[src/rtl/fetch_stage.sv]
// Instruction-fetch stage plus IF/ID register: drives a synchronous instruction
// memory, presents the ID instruction and its register fields, honours stall and redirect.
module fetch_stage #(
  parameter int              AW       = 16,
  parameter logic [AW-1:0]   RESET_PC = '0
) (
  input  logic          clk,
  input  logic          rst_n,
  input  logic          halt,
  input  logic          br_taken,
  input  logic [AW-1:0] br_target,
  output logic [AW-1:0] imem_addr,
  input  logic [31:0]   imem_data,
  output logic          id_valid,
  output logic [AW-1:0] id_pc,
  output logic [31:0]   id_instr,
  output logic [5:0]    id_rs1,
  output logic [4:0]    id_rs2,
  output logic [5:0]    id_rd
);

  // id_valid qualifies the ID slot for one cycle; there is no ready back-pressure
  // other than halt, which holds the slot (and pc) until the edge after it drops.
  logic [AW-1:0] pc;
  logic [AW-1:0] fetch_pc;
  logic          fetch_valid;
  logic [31:0]   hold_instr;
  logic          hold_valid;
  logic [31:0]   id_word;

  always_ff @(posedge clk) begin
    if (!rst_n) begin
      pc          <= RESET_PC;
      fetch_pc    <= '0;
      fetch_valid <= 1'b0;
      hold_valid  <= 1'b0;
      hold_instr  <= '0;
    end else if (br_taken) begin
      pc          <= br_target;
      fetch_valid <= 1'b0;
      hold_valid  <= 1'b0;
    end else if (halt) begin
      // The memory output moves on after the first stall edge, so capture it once.
      if (!hold_valid) begin
        hold_instr <= imem_data;
        hold_valid <= 1'b1;
      end
    end else begin
      fetch_pc    <= pc;
      fetch_valid <= 1'b1;
      pc          <= pc + AW'(4);
      hold_valid  <= 1'b0;
    end
  end

  assign imem_addr = pc;
  assign id_pc     = fetch_pc;
  assign id_valid  = fetch_valid;

  // Bubbles present an all-zero word so downstream hazard checks see no registers.
  assign id_word  = hold_valid ? hold_instr : imem_data;
  assign id_instr = fetch_valid ? id_word : 32'd0;
  assign id_rs1   = id_instr[11:6];
  assign id_rs2   = id_instr[16:12];
  assign id_rd    = id_instr[31] ? 6'd0 : id_instr[5:0];

endmodule

[config.mk]
export PLATFORM = asap7
export DESIGN_NAME = fetch_stage
export DESIGN_NICKNAME = d
export VERILOG_FILES = /design/src/rtl/fetch_stage.sv
export SDC_FILE = /design/constraint.sdc
export NUM_CORES = 1
export LEC_CHECK = 0
export BUFFER_PORTS_ARGS = -buffer_cell BUFx2_ASAP7_75t_R
export CAP_MARGIN = 0
export CORE_MARGIN = 2.5
export CORE_UTILIZATION = 53
export CORNER = WC
export CTS_CLUSTER_SIZE = 10
export DETAILED_ROUTE_END_ITERATION = 12
export HOLD_SLACK_MARGIN = 12.0
export PLACE_DENSITY_LB_ADDON = 0.08
export SLEW_MARGIN = 20
export SYNTH_ARGS = -nofsm -noshare
export SYNTH_HDL_FRONTEND = slang
export SYNTH_SLANG_ARGS = --single-unit
[constraint.sdc]
# times in ps, capacitances in fF
create_clock -name clk -period 470 [get_ports clk]
set_clock_uncertainty 10 [all_clocks]
set_input_delay 23.5 -clock clk [delete_from_list [all_inputs] [get_ports clk]]
set_output_delay 23.5 -clock clk [all_outputs]
set_load 1 [all_outputs]
[asap7_excerpts/config.mk]
# From asap7/config.mk (excerpt)
# A value set with ?= is a default, which the design's own settings replace.
export DONT_USE_CELLS          = *x1p*_ASAP7* *xp*_ASAP7*
export DONT_USE_CELLS          += SDF* ICG*
export MIN_ROUTING_LAYER       ?= M2
export MIN_CLK_ROUTING_LAYER   ?= M4
export MAX_ROUTING_LAYER       ?= M7
[asap7_excerpts/tech.lef]
# From asap7/lef/asap7_tech_1x_201209.lef (excerpt)
LAYER M2
  TYPE ROUTING ;
  DIRECTION HORIZONTAL ;
  WIDTH 0.018 ;
  PITCH 0.045 0.036 ;
END M2
LAYER M3
  TYPE ROUTING ;
  DIRECTION VERTICAL ;
  PITCH 0.036 ;
  WIDTH 0.018 ;
END M3
LAYER M4
  TYPE ROUTING ;
  DIRECTION HORIZONTAL ;
  PITCH 0.048 ;
  WIDTH 0.024 ;
END M4
LAYER M5
  TYPE ROUTING ;
  DIRECTION VERTICAL ;
  PITCH 0.048 ;
  WIDTH 0.024 ;
END M5
LAYER M6
  TYPE ROUTING ;
  DIRECTION HORIZONTAL ;
  PITCH 0.064 ;
  WIDTH 0.032 ;
END M6
LAYER M7
  TYPE ROUTING ;
  DIRECTION VERTICAL ;
  PITCH 0.064 ;
  WIDTH 0.032 ;
  TYPE ROUTING ;
  DIRECTION VERTICAL ;
END M7
# From asap7/lef/asap7sc7p5t_28_R_1x_220121a.lef (excerpt)
SITE asap7sc7p5t
  CLASS CORE ;
  SIZE 0.054 BY 0.270 ;
END asap7sc7p5t
[asap7_excerpts/setRC.tcl]
# From asap7/setRC.tcl (excerpt)
# kohm/um and fF/um, for estimates until the routed wires are extracted.
set_layer_rc -layer M2 -resistance 4.62311E-02 -capacitance 1.84542E-01
set_layer_rc -layer M3 -resistance 3.63251E-02 -capacitance 1.53955E-01
set_layer_rc -layer M4 -resistance 2.03083E-02 -capacitance 1.89434E-01
set_layer_rc -layer M5 -resistance 1.93005E-02 -capacitance 1.71593E-01
set_layer_rc -layer M6 -resistance 1.18619E-02 -capacitance 1.76146E-01
set_layer_rc -layer M7 -resistance 1.25311E-02 -capacitance 1.47030E-01
set_wire_rc -signal -resistance 3.23151E-02 -capacitance 1.73323E-01
set_wire_rc -clock -resistance 5.13971E-02 -capacitance 1.44549E-01
[asap7_excerpts/cells.lib]
/* An excerpt, not the whole library; the values are those that the flow read. It holds, for a
   selection of cell families, the type with the most instances after synthesis of the first run.
   Some cells of the worst setup path after synthesis of the first run are included. Some of that
   path's arcs have their delay table, in full. Where several tables fit an arc's edges, the slowest
   sets its delay; tables that set no delay on this path are left out. Further tables are examples,
   with their first few index points only. All files have the units and conditions of the first.
   Other cells, attributes and tables are omitted. */
/* asap7/lib/NLDM/asap7sc7p5t_AO_RVT_SS_nldm_211120.lib.gz */
library (asap7sc7p5t_AO_RVT_SS_nldm_211120) {
  delay_model : table_lookup;
  capacitive_load_unit (1,ff);
  leakage_power_unit : "1pW";
  time_unit : "1ps";
  voltage_unit : "1V";
  nom_temperature : 100;
  nom_voltage : 0.63;
  operating_conditions (PVT_0P63V_100C) {
    process : 1;
    temperature : 100;
    voltage : 0.63;
  }
  lu_table_template (delay_template_7x7_x1) {
    variable_1 : input_net_transition;
    variable_2 : total_output_net_capacitance;
  }
  cell (AO221x2_ASAP7_75t_R) {
    area : 0.16038;
    pin (Y) {
      direction : output;
      function : "(A1 * A2) + (B1 * B2) + (C)";
      timing () {
        related_pin : "C";
        timing_sense : positive_unate;
        timing_type : combinational;
        when : "(A1 * !A2 * !B1 * !B2)";
        cell_rise (delay_template_7x7_x1) {
          index_1 ("5, 10, 20, 40, 80, 160, 320");
          index_2 ("1.44, 2.88, 5.76, 11.52, 23.04, 46.08, 92.16");
          values ( \
            "29.0908, 34.6661, 44.5457, 63.3342, 100.383, 174.208, 321.639", \
            "31.0497, 36.5629, 46.5278, 65.2277, 102.321, 176.184, 323.603", \
            "34.5342, 40.0938, 49.9797, 68.7736, 105.836, 179.665, 327.107", \
            "42.058, 47.607, 57.4805, 76.2817, 113.364, 187.21, 334.659", \
            "54.292, 60.0538, 70.0328, 88.854, 125.858, 199.736, 347.203", \
            "71.3395, 77.5123, 87.7444, 106.721, 143.818, 217.573, 365", \
            "95.0569, 102.048, 112.999, 132.006, 169.017, 242.844, 390.289" \
          );
        }
      }
    }
    pin (A1) {
      direction : input;
      capacitance : 0.436488;
    }
    pin (A2) {
      direction : input;
      capacitance : 0.404571;
    }
    pin (B1) {
      direction : input;
      capacitance : 0.483565;
    }
    pin (B2) {
      direction : input;
      capacitance : 0.450588;
    }
    pin (C) {
      direction : input;
      capacitance : 0.447812;
    }
  }
}
/* asap7/lib/NLDM/asap7sc7p5t_INVBUF_RVT_SS_nldm_220122.lib.gz */
library (asap7sc7p5t_INVBUF_RVT_SS_nldm_211120) {
  power_lut_template (power_template_7x7_x1) {
    variable_1 : input_transition_time;
    variable_2 : total_output_net_capacitance;
  }
  cell (BUFx2_ASAP7_75t_R) {
    area : 0.0729;
    leakage_power () {
      value : 1885.9;
    }
    pin (Y) {
      direction : output;
      function : "A";
      internal_power () {
        related_pin : "A";
        rise_power (power_template_7x7_x1) {
          index_1 ("5, 10, 20");
          index_2 ("1.44, 2.88");
          values ( \
            "0.136934, 0.143171", \
            "0.135041, 0.141069", \
            "0.130876, 0.135984" \
          );
        }
      }
    }
    pin (A) {
      direction : input;
      capacitance : 0.5065;
    }
  }
}
/* asap7/lib/NLDM/asap7sc7p5t_OA_RVT_SS_nldm_211120.lib.gz */
library (asap7sc7p5t_OA_RVT_SS_nldm_211120) {
  power_lut_template (power_template_7x7_x1) {
    variable_1 : input_transition_time;
    variable_2 : total_output_net_capacitance;
  }
  cell (OA211x2_ASAP7_75t_R) {
    area : 0.11664;
    leakage_power () {
      value : 2244.72;
    }
    pin (Y) {
      direction : output;
      function : "(A1 * B * C) + (A2 * B * C)";
      internal_power () {
        related_pin : "C";
        when : "(!A1 * A2 * B)";
        rise_power (power_template_7x7_x1) {
          index_1 ("5, 10");
          index_2 ("1.44, 2.88");
          values ( \
            "0.144204, 0.147983", \
            "0.143526, 0.147316" \
          );
        }
      }
    }
    pin (A1) {
      direction : input;
      capacitance : 0.452518;
    }
    pin (A2) {
      direction : input;
      capacitance : 0.481403;
    }
    pin (B) {
      direction : input;
      capacitance : 0.364942;
    }
    pin (C) {
      direction : input;
      capacitance : 0.375156;
    }
  }
}
/* asap7/lib/NLDM/asap7sc7p5t_SEQ_RVT_SS_nldm_220123.lib */
library (asap7sc7p5t_SEQ_RVT_SS_nldm_220123) {
  lu_table_template (delay_template_7x7) {
    variable_1 : input_net_transition;
    variable_2 : total_output_net_capacitance;
  }
  cell (DFFHQNx1_ASAP7_75t_R) {
    area : 0.2916;
    pin (QN) {
      direction : output;
      function : "IQN";
      timing () {
        related_pin : "CLK";
        timing_sense : non_unate;
        timing_type : rising_edge;
        cell_fall (delay_template_7x7) {
          index_1 ("5, 10, 20, 40, 80, 160, 320");
          index_2 ("0.72, 1.44, 2.88, 5.76, 11.52, 23.04, 46.08");
          values ( \
            "68.9433, 77.2515, 90.3294, 109.369, 140.568, 197.644, 309.42", \
            "70.7562, 79.0601, 92.1511, 111.196, 142.39, 199.458, 311.233", \
            "74.375, 82.6789, 95.7604, 114.813, 145.952, 203.077, 314.854", \
            "81.2066, 89.5065, 102.591, 121.647, 152.842, 209.916, 321.694", \
            "91.8459, 100.137, 113.216, 132.27, 163.476, 220.554, 332.333", \
            "106.723, 115.02, 128.135, 147.19, 178.431, 235.508, 347.295", \
            "127.73, 135.986, 149.019, 168.13, 199.333, 256.593, 368.331" \
          );
        }
      }
    }
    pin (CLK) {
      direction : input;
      capacitance : 0.446638;
    }
    pin (D) {
      direction : input;
      capacitance : 0.524726;
    }
    ff (IQN,IQNN) {
      clocked_on : "CLK";
      next_state : "!D";
    }
  }
}
/* asap7/lib/NLDM/asap7sc7p5t_SIMPLE_RVT_SS_nldm_211120.lib.gz */
library (asap7sc7p5t_SIMPLE_RVT_SS_nldm_211120) {
  cell (NAND2x1_ASAP7_75t_R) {
    area : 0.08748;
    leakage_power () {
      value : 1019.9;
    }
    pin (Y) {
      direction : output;
      function : "(!A) + (!B)";
    }
    pin (A) {
      direction : input;
      capacitance : 0.924899;
    }
    pin (B) {
      direction : input;
      capacitance : 0.924444;
    }
  }
}
* The excerpt's cells in the synthesized netlist of the first run
** Cells by type
- BUFx2 :: count 106, total area 7.727 um^2
- NAND2x1 :: count 81, total area 7.086 um^2
- OA211x2 :: count 70, total area 8.165 um^2
- DFFHQNx1 :: count 66, total area 19.246 um^2
- AO221x2 :: count 1, total area 0.160 um^2
- types not in the excerpt (24) :: count 159, total area 13.676 um^2
- total :: count 483, total area 56.060 um^2

* Worst setup path after synthesis of the first run, arc by arc
Ideal clock, no wire load.
** Launch
- Kind :: reg-to-reg
- Clock arrival at the launching flip-flop :: 0.0 ps
** Arc by arc
- DFFHQNx1 :: arc CLK->QN, transitions rise->fall, slew at the input 0.0 ps, fanout 7, output load 4.28 fF, cell delay 97.7 ps, arrival at the output 97.7 ps
- OR5x1 :: arc A->Y, transitions fall->fall, slew at the input 67.9 ps, fanout 1, output load 1.12 fF, cell delay 75.7 ps, arrival at the output 173.5 ps
- BUFx6f :: arc A->Y, transitions fall->fall, slew at the input 31.1 ps, fanout 9, output load 5.40 fF, cell delay 35.6 ps, arrival at the output 209.1 ps
- OR5x1 :: arc D->Y, transitions fall->fall, slew at the input 16.8 ps, fanout 3, output load 2.10 fF, cell delay 84.2 ps, arrival at the output 293.3 ps
- NOR3x1 :: arc B->Y, transitions fall->rise, slew at the input 41.4 ps, fanout 1, output load 0.44 fF, cell delay 22.5 ps, arrival at the output 315.8 ps
- AO221x2 :: arc C->Y, transitions rise->rise, slew at the input 25.1 ps, fanout 1, output load 0.52 fF, cell delay 32.9 ps, arrival at the output 348.7 ps
** At the end point
- Data arrival time :: 348.7 ps
- Data required time :: 430.6 ps
- Path slack :: 81.9 ps

==> flow_summary.ini, run 1 <==
[place]
post-dp-hpwl_um = 984
place_area_um2 = 60.5
pre_cts_ws_ps = 68.2
place_congestion = 0.555
portBuffers = 133
dp_cells = 589

[worst_setup_path]
critical_path_required_ps = 437
critical_path.max_stage_delay_ps = 98
cp.arrival_ps = 411
crit_slowest_cell = DFFHQNx1
cp-start-kind = register
r2r_start = imem_addr[4]$_SDFFE_PN0P_
crit_path_end_kind = output pin
cp_max_fo = 38
path_class = register to output pin
crit_chain = INVx3 > BUFx12f > NAND2x1 > OA211x2 > BUFx2
r2r_slack_ps = 31
crit_start = hold_valid$_SDFF_PP0_

[drt]
wirelength_um = 1400
drtIter0Drc = 157
vias_per_cell = 6.28
drc_errors = 0
ant_nets = 0
num_vias = 4600
wire_per_inst_um = 1.91
drt-pass1-iter-count = 4

[timing]
relSlewSlack = 0.437
finalCriticalPeriod_ps = 444
tightest_slew_ps = 180
drv_slew = 0
grt_setup_unrepaired = no
final_hold_viol_count = 0
hold_ws_ps = 17.9
timing.final.ws_setup_ps = 25.6
setup_viol = 0
period_share = 0.945
setup_tns_ps = 0
fmax_ghz = 2.25

[die]
die_area_um2 = 234
initial_core_util = 0.550
io_pins = 134
die_h_um = 15.3
fp.dieW_um = 15.3
core-area_um2 = 102
std_cell_rows = 37

[final_layout]
finalInstanceArea_um2 = 71.6
diodes = 0
nets = 705
finalNonFillerCells = 732
most-common-layout-cells = 280 x BUFx2, 80 x NAND2x1, 70 x OA211x2, 66 x DFFHQNx1, 39 x INVx1
layout_commonest_cell = BUFx2
fin_util = 0.702
syn_to_final_growth_pct = 27.7
fill_cells = 581
drive_above_1_share = 0.611

[flow_run]
maxCapViolCount = 0

[grt]
grt.overflow.total = 0
grt_max_degree = 53
grt_pass1_wl_um = 2130
grt_pass1_vias = 4380
track_usage = 0.0697

[power]
power_leakage_nw = 921
irDropWorstVdd_mv = 1.93
pwr-share-seq = 0.478
p_per_area_nw_per_um2 = 4290
power_frac_comb = 0.236
internal_power_mw = 0.224
p_sw_frac = 0.266
clkPwrFrac = 0.286
p_switching_mw = 0.0816
power_mw = 0.307

[synth]
synthDistinctLibCells = 29
synth_warnings = 1
synth_area_um2 = 56.1
synth.avg_cell_area_um2 = 0.116
synth-seq-cells = 66
yosysSeqAreaShare = 0.343
syn-num-nets = 535
syn_inst = 483

[clocking]
htreeDepth = 3
cts_tree = done
clockBufferDepth = 2
cts.sinks = 66
numCtsBuffers = 9
cts.clk_slew.worst_paths_ps = 47
clkLatencyLatePin_ps = 94
cts_root_buffer = BUFx2

[status]
status = completed

[min_path]
hold_path.startpoint = br_target[4]
hold_path.class = input pin to register
==> layer usage <==
metal | GRT usage | vias to the layer above | wire length [um]
M4 | 0.0438 | 73 | 185
M2 | 0.143 | 2373 | 510
M7 | 0 | - | 0
M6 | 0 | 0 | 0
M5 | 0.0264 | 0 | 79
M3 | 0.130 | 272 | 622
M1 | - | 1882 | -
==> Yosys cell counts <==
cell | count | share of area
AND2x2 | 13 | 0.020
AND3x1 | 9 | 0.014
AND5x1 | 1 | 0.0021
AO21x1 | 6 | 0.0094
AO221x1 | 2 | 0.0052
AO221x2 | 1 | 0.0029
AO22x1 | 1 | 0.0023
AO32x1 | 2 | 0.0042
AO33x2 | 1 | 0.0026
AOI211x1 | 1 | 0.0031
AOI21x1 | 1 | 0.0021
BUFx2 | 106 | 0.14
BUFx3 | 6 | 0.0094
BUFx6f | 1 | 0.0026
DFFHQNx1 | 66 | 0.34
INVx1 | 39 | 0.030
INVx2 | 1 | 0.0010
NAND2x1 | 81 | 0.13
NOR2x1 | 25 | 0.039
NOR3x1 | 1 | 0.0029
OA211x2 | 70 | 0.15
OA21x2 | 21 | 0.038
OAI21x1 | 2 | 0.0042
OAI22x1 | 1 | 0.0026
OR2x2 | 2 | 0.0031
OR3x1 | 7 | 0.011
OR4x1 | 8 | 0.015
OR5x1 | 4 | 0.0083
XNOR2x2 | 4 | 0.011
==> cells by family after synthesis <==
| kind of cell | count (synthesis) | synth area share |
|---|---|---|
| AOI/OAI and AO/OA | 109 | 0.222 |
| xor gates and xnor gates | 4 | 0.0114 |
| and+or+nand+nor | 151 | 0.242 |
| buffers and inverters | 153 | 0.181 |
| DFF | 66 | 0.343 |
==> critical path, delay by kind of cell (launching register included) <==
kind                   cells  cell delay [ps]
AND/OR/NAND/NOR            1               19
buffers and inverters      3              133
AO/OA/AOI/OAI              1               57
flip-flops                 1               98
==> power by group through the flow <==
stage	sequential [mW]	combinational (mW)	clock [mW]
floorplan	0.152	0.0478	0
global placement	0.152	0.0575	0
detailed placement	0.152	0.0578	0
CTS	0.147	0.0704	0.0886
global route	0.147	0.0768	0.0930
finish	0.147	0.0724	0.0878
==> worst paths after layout <==
check,end,depth (start not counted)
hold reg to reg,id_pc[14]$_SDFFE_PN0P_,2
setup / recovery,id_instr[10],5
hold / removal,imem_addr[4]$_SDFFE_PN0P_,6
setup reg to reg,imem_addr[11]$_SDFFE_PN0P_,5
==> sequential cells by signal (all words and copies together) (netlist names) <==
register    count
id_pc          16
id_valid        1
hold_valid      1
imem_addr      16
hold_instr     32
==> what timing repair did <==
action                                  4_1_cts  5_1_grt
setup buffers                                 0        0
endpoints found under the hold margin        50       17
hold buffers                                110       17
endpoints found under the setup margin       36       37
gates resized for setup                       2        5
==> layout make-up <==
type / count / area [um^2] / area share
repair buffers: 272 / 20.1 / 0.281
flip-flops and latches: 66 / 19.2 / 0.269
inverters: 40 / 1.78 / 0.0248
well taps: 74 / 2.16 / 0.0301
multi-input cells: 264 / 26.7 / 0.373
clock buffers: 16 / 1.60 / 0.0224
Note: power is estimated with default switching activity, not from simulation.
==> run 2: changes to the inputs <==
Settings changed: ABC_AREA set to 1, GPL_TIMING_DRIVEN set to 0.
==> run 2 against run 1 <==
Compared with the run above:
- sequential cell count did not move
- maximum frequency is 2.0% lower
- global-route usage grew 0.93 points
- cell count increased by 8.1%
- worst hold slack improved by 1.8 ps
- area after synthesis shrank 1.0%
- sequential power about the same
- synthesized cell count is 4.8% lower
- via count rose by 6.1%
- non-clock buffer count is 25 higher
- core utilization up 6.0 points
- power increased by 3.0%
- largest power group unchanged
==> flow_summary.ini, run 2 <==
[timing]
setup_tns_ps = 0
setup_viol = 0
timing.final.ws_setup_ps = 16.7
grt_setup_unrepaired = yes
fmax_ghz = 2.21
relSlewSlack = 0.664
finalCriticalPeriod_ps = 453
drv_slew = 0
period_share = 0.964
tightest_slew_ps = 107
hold_ws_ps = 19.7
final_hold_viol_count = 0

[clocking]
clkLatencyLatePin_ps = 94
cts_tree = done
cts_root_buffer = BUFx2
cts.clk_slew.worst_paths_ps = 53
htreeDepth = 3
clockBufferDepth = 2
cts.sinks = 66
numCtsBuffers = 9

[synth]
synth_warnings = 1
yosysSeqAreaShare = 0.347
synthArstFlopShare = 0
synth.avg_cell_area_um2 = 0.121
synth_top_area_cell = DFFHQNx1
synthDistinctLibCells = 27
yosysMostFrequentCell = DFFHQNx1
synth-seq-cells = 66
synth_common_cells = 66 x DFFHQNx1, 54 x OA21x2, 49 x NAND2x1
syn_inst = 460
synth_area_um2 = 55.5
netlist_top_cells_area = DFFHQNx1 35%, OA21x2 9.9%, AOI21x1 9.0%
synth_top_area_frac = 0.347
synthFlopType = DFFHQNx1
syn-num-nets = 512

[place]
dp_cells = 666
portBuffers = 132
place_congestion = 0.558
post-dp-hpwl_um = 1150
pre_cts_ws_ps = 69.5

[drt]
drc_errors = 0
wirelength_um = 1530
num_vias = 4880
drt-pass1-iter-count = 4
wl_m3_um = 734
wl_m2_um = 536
wire_per_inst_um = 1.93
drtIter0Drc = 70
ant_nets = 0
top_layer_used = M5
dr_wl_m4_um = 163
vias_per_cell = 6.17

[die]
core-area_um2 = 101
fp.dieW_um = 15.2
die_h_um = 15.2
std_cell_rows = 37
io_pins = 134
die_area_um2 = 232
initial_core_util = 0.547

[final_layout]
nets = 765
diodes = 0
fill_cells = 531
layout_commonest_cell = BUFx2
most-common-layout-cells = 294 x BUFx2, 66 x DFFHQNx1, 54 x OA21x2, 49 x NAND2x1, 44 x NOR2x1
syn_to_final_growth_pct = 39.3
regMostFlops = hold_instr
largest_register_ffs = 32
finalNonFillerCells = 791
drive_above_1_share = 0.568

[worst_setup_path]
critical_path_required_ps = 437
r2r_start = imem_addr[2]$_SDFFE_PN0P_
crit_chain = BUFx6f > BUFx12f > BUFx12f > NAND2x1 > OA21x2 > NOR2x1 > BUFx2 > BUFx2
r2r-end = imem_addr[15]$_SDFFE_PN0P_
cp-start-kind = register
cp_max_fo = 10
r2r_slack_ps = 57
cp.arrival_ps = 420
crit_slowest_cell = DFFHQNx1
reg2reg_depth = 7
crit_path_end_kind = output pin
path_class = register to output pin
critical_path.max_stage_delay_ps = 87
cp_num_buf_inv = 5
cp_top_family = buffers and inverters

[power]
power_leakage_nw = 1000
power_mw = 0.316
p_per_area_nw_per_um2 = 4090
irDropWorstVdd_mv = 1.78

[min_path]
min_to = hold_instr[31]$_SDFFE_PN0P_
hold_path.class = input pin to register
worstHoldPathCells = 5
hold_path.startpoint = imem_data[31]

[status]
status = completed

[grt]
grt.overflow.total = 0
grt_max_degree = 11
grt_pass1_vias = 4829
track_usage = 0.0790
grt_pass1_wl_um = 2370

[flow_run]
maxCapViolCount = 0
==> run 2: cell count changes in the layout (fill, tap and decap cells not counted), sizes merged, moves of 5 or more <==
cell	previous run	this run
AOI21	1	43
INV	40	45
OA21	21	54
NOR2	25	47
OA211	70	14
NAND2	81	51
OR4	8	0
AO21	6	34
BUF	288	312
==> run 2: layout make-up <==
type                            instances  area [um^2]  share of cell area
Clock buffer                           15         1.57              0.0204
Tap cell                               74         2.16              0.0279
Buffer                                 55         4.91              0.0636
Multi-Input combinational cell        294         29.7               0.384
Sequential cell                        66         19.2               0.249
Inverter                               45         2.03              0.0262
Timing Repair Buffer                  242         17.7               0.228
==> run 2: per-layer routing <==
| layer | vias to the layer above | track usage |
|---|---|---|
| M1 | 1991 | - |
| M2 | 2536 | 0.151 |
| M3 | 267 | 0.165 |
| M4 | 86 | 0.0375 |
| M5 | 0 | 0.0309 |
| M6 | 0 | 0 |
| M7 | - | 0 |
==> run 2: timing repair <==
| action | in CTS | in global routing |
|---|---|---|
| resized for setup | 6 | 4 |
| cloned | 0 | 0 |
| setup endpoints to repair | 21 | 17 |
| hold endpoints to repair | 47 | 0 |
| setup buffers | 1 | 0 |
| hold buffers | 109 | 0 |
==> run 2: worst max path at each step <==
stage | startpoint | end | slack, ps | cells after the start
CTS | hold_valid$_SDFF_PP0_ | id_rs2[4] | 0.5 | 8
floorplan | hold_valid$_SDFF_PP0_ | id_rs2[4] | 119 | 7
finish | hold_valid$_SDFF_PP0_ | id_rs2[4] | 17 | 8
detailed placement | hold_valid$_SDFF_PP0_ | id_rs2[4] | 69 | 8
global route | hold_valid$_SDFF_PP0_ | id_rs2[4] | -4 | 8
global placement | hold_valid$_SDFF_PP0_ | id_rs2[4] | 71 | 8
==> run 2: logic make-up (layout without fill, tap and decap cells) <==
logic type	Yosys count	in the layout	share of synthesized area
flops	66	66	0.347
simple gates	133	133	0.224
buf+inv	100	357	0.118
compound gates	161	161	0.311
==> run 2: power by group <==
group	switching, mW	total (mW)	internal (mW)	leakage (nW)
registers	0.00542	0.145	0.140	182
logic	0.0384	0.0833	0.0441	795
clock network	0.0441	0.0876	0.0435	25.9
==> run 2: worst min-delay path, delay by kind of cell <==
family	cells	cell delay, ps
AO/OA/AOI/OAI	2	63
buffers and inverters	2	52
AND/OR/NAND/NOR	1	15
==> run 2: through the flow <==
stage / util / cell area, um^2
after detailed placement: 0.663 / 67.3
after CTS: 0.760 / 77.1
after global routing: 0.762 / 77.3
final: 0.762 / 77.3
after global placement: 0.663 / 67.3
after floorplan: - / 55.5
==> run 3: changes to the inputs <==
Settings changed: ABC_AREA 1 to unset.
==> run 3 against run 2 <==
Compared with the run above:
- combinational power is 2% lower
- critical path depth is 1 lower
- non-clock buffer count is 52 higher
- clock power is 2.4% lower
- count of clock-buffer cells in the layout is 1 higher
- global-route usage is 0.063 points lower
- largest cell class unchanged
==> flow_summary.ini, run 3 (synthesis results as in run 1) <==
[final_layout]
layout_commonest_cell = BUFx2
largest_register_ffs = 32
regMostFlops = hold_instr
nets = 782
diodes = 0
most-common-layout-cells = 341 x BUFx2, 80 x NAND2x1, 70 x OA211x2, 66 x DFFHQNx1, 38 x INVx1
syn_to_final_growth_pct = 39.2
drive_above_1_share = 0.653

[worst_setup_path]
crit_path_end_kind = output pin
r2r-end = imem_addr[14]$_SDFFE_PN0P_
cp-start-kind = register
crit_slowest_cell = DFFHQNx1
crit_start = hold_valid$_SDFF_PP0_
path_class = register to output pin
cp_max_fo = 10
r2r_slack_ps = 50
cp.arrival_ps = 421
cp_top_family = buffers and inverters
crit_path_end = id_rs1[4]
cp_common_cell = BUFx2
reg2reg_depth = 5
r2r_start = imem_addr[3]$_SDFFE_PN0P_
critical_path_required_ps = 437
crit_cells = 7
crit_chain = BUFx6f > INVx8 > BUFx3 > OA211x2 > BUFx2 > BUFx2 > BUFx2
cp_num_buf_inv = 6
critical_path.max_stage_delay_ps = 89

[drt]
ant_nets = 0
dr_wl_m4_um = 205
vias_per_cell = 6.32
wirelength_um = 1560
drt-pass1-iter-count = 4
num_vias = 5111
wl_m3_um = 720
wl_m2_um = 555
drtIter0Drc = 78
drc_errors = 0
wire_per_inst_um = 1.92

[clocking]
cts.sinks = 66
clockBufferDepth = 2
cts_tree = done
htreeDepth = 3
cts_root_buffer = BUFx2
numCtsBuffers = 9
cts.clk_slew.worst_paths_ps = 50
clkLatencyLatePin_ps = 95

[power]
power_mw = 0.315
p_per_area_nw_per_um2 = 4030
irDropWorstVdd_mv = 1.77
power_leakage_nw = 1090

[die]
die_h_um = 15.3
core-area_um2 = 102
die_area_um2 = 234
fp.dieW_um = 15.3
initial_core_util = 0.550
std_cell_rows = 37
io_pins = 134

[grt]
grt_pass1_vias = 4834
grt.overflow.total = 0
grt_pass1_wl_um = 2380
track_usage = 0.0784
grt_max_degree = 11

[timing]
period_share = 0.968
setup_viol = 0
drv_slew = 0
relSlewSlack = 0.587
setup_tns_ps = 0
finalCriticalPeriod_ps = 455
final_hold_viol_count = 0
tightest_slew_ps = 132
fmax_ghz = 2.20
grt_setup_unrepaired = yes

[min_path]
worstHoldPathCells = 4
hold_path.class = input pin to register

[status]
status = completed

[place]
place_congestion = 0.562
post-dp-hpwl_um = 1150
portBuffers = 133

[flow_run]
maxCapViolCount = 0
-- run 3: metrics by stage --
stage / hold WS [ps] / utilization / instance area, um^2 / worst slack [ps] / std cells
final: 22.6 / 0.765 / 78.0 / 15.3 / 809
after global routing: 12.6 / 0.765 / 78.0 / -7.35 / 809
after CTS: 12.1 / 0.749 / 76.4 / 2.26 / 793
after detailed placement: 53.6 / 0.666 / 67.9 / 50.7 / 690
after global placement: 52.3 / 0.666 / 67.9 / 53.0 / 690
after floorplan: 24.4 / - / 56.1 / 81.9 / 483
-- run 3: routing by layer --
layer  track usage  share of wire
M2           0.155           0.36
M3           0.153           0.46
M4          0.0467           0.13
M5          0.0290          0.048
M6               0              0
M7               0              0
-- run 3: how the worst min path moves through the flow --
stage	from	end
CTS	imem_data[22]	hold_instr[22]$_SDFFE_PN0P_
floorplan	br_target[6]	imem_addr[6]$_SDFFE_PN0P_
global placement	br_target[6]	imem_addr[6]$_SDFFE_PN0P_
finish	imem_data[6]	hold_instr[6]$_SDFFE_PN0P_
global route	imem_data[6]	hold_instr[6]$_SDFFE_PN0P_
detailed placement	br_target[6]	imem_addr[6]$_SDFFE_PN0P_
-- run 3: tightest hold or removal path, stage by stage --
cell and delay (ps):
BUFx2 24, BUFx2 28, OA211x2 46, BUFx2 29
-- run 3: layout make-up --
| cell class | instances | area, um^2 |
|---|---|---|
| multi-input combinational | 264 | 26.7 |
| fill | 537 | 23.9 |
| sequential | 66 | 19.2 |
| timing repair buffer | 243 | 17.9 |
| buffer | 106 | 8.54 |
| tap | 74 | 2.16 |
| inverter | 40 | 1.88 |
| clock buffer | 16 | 1.56 |
-- run 3: timing repair --
item,4_1_cts,5_1_grt
hold buffers,83,22
hold endpoints to repair,50,22
setup endpoints to repair,42,26
resized for setup,20,12
setup buffers,3,0
gates cloned,1,1
-- run 3: where the power goes --
part           internal [mW]  switching [mW]
Sequential             0.140         0.00745
Clock                 0.0411          0.0444
Combinational         0.0477          0.0331
Total                  0.229          0.0850
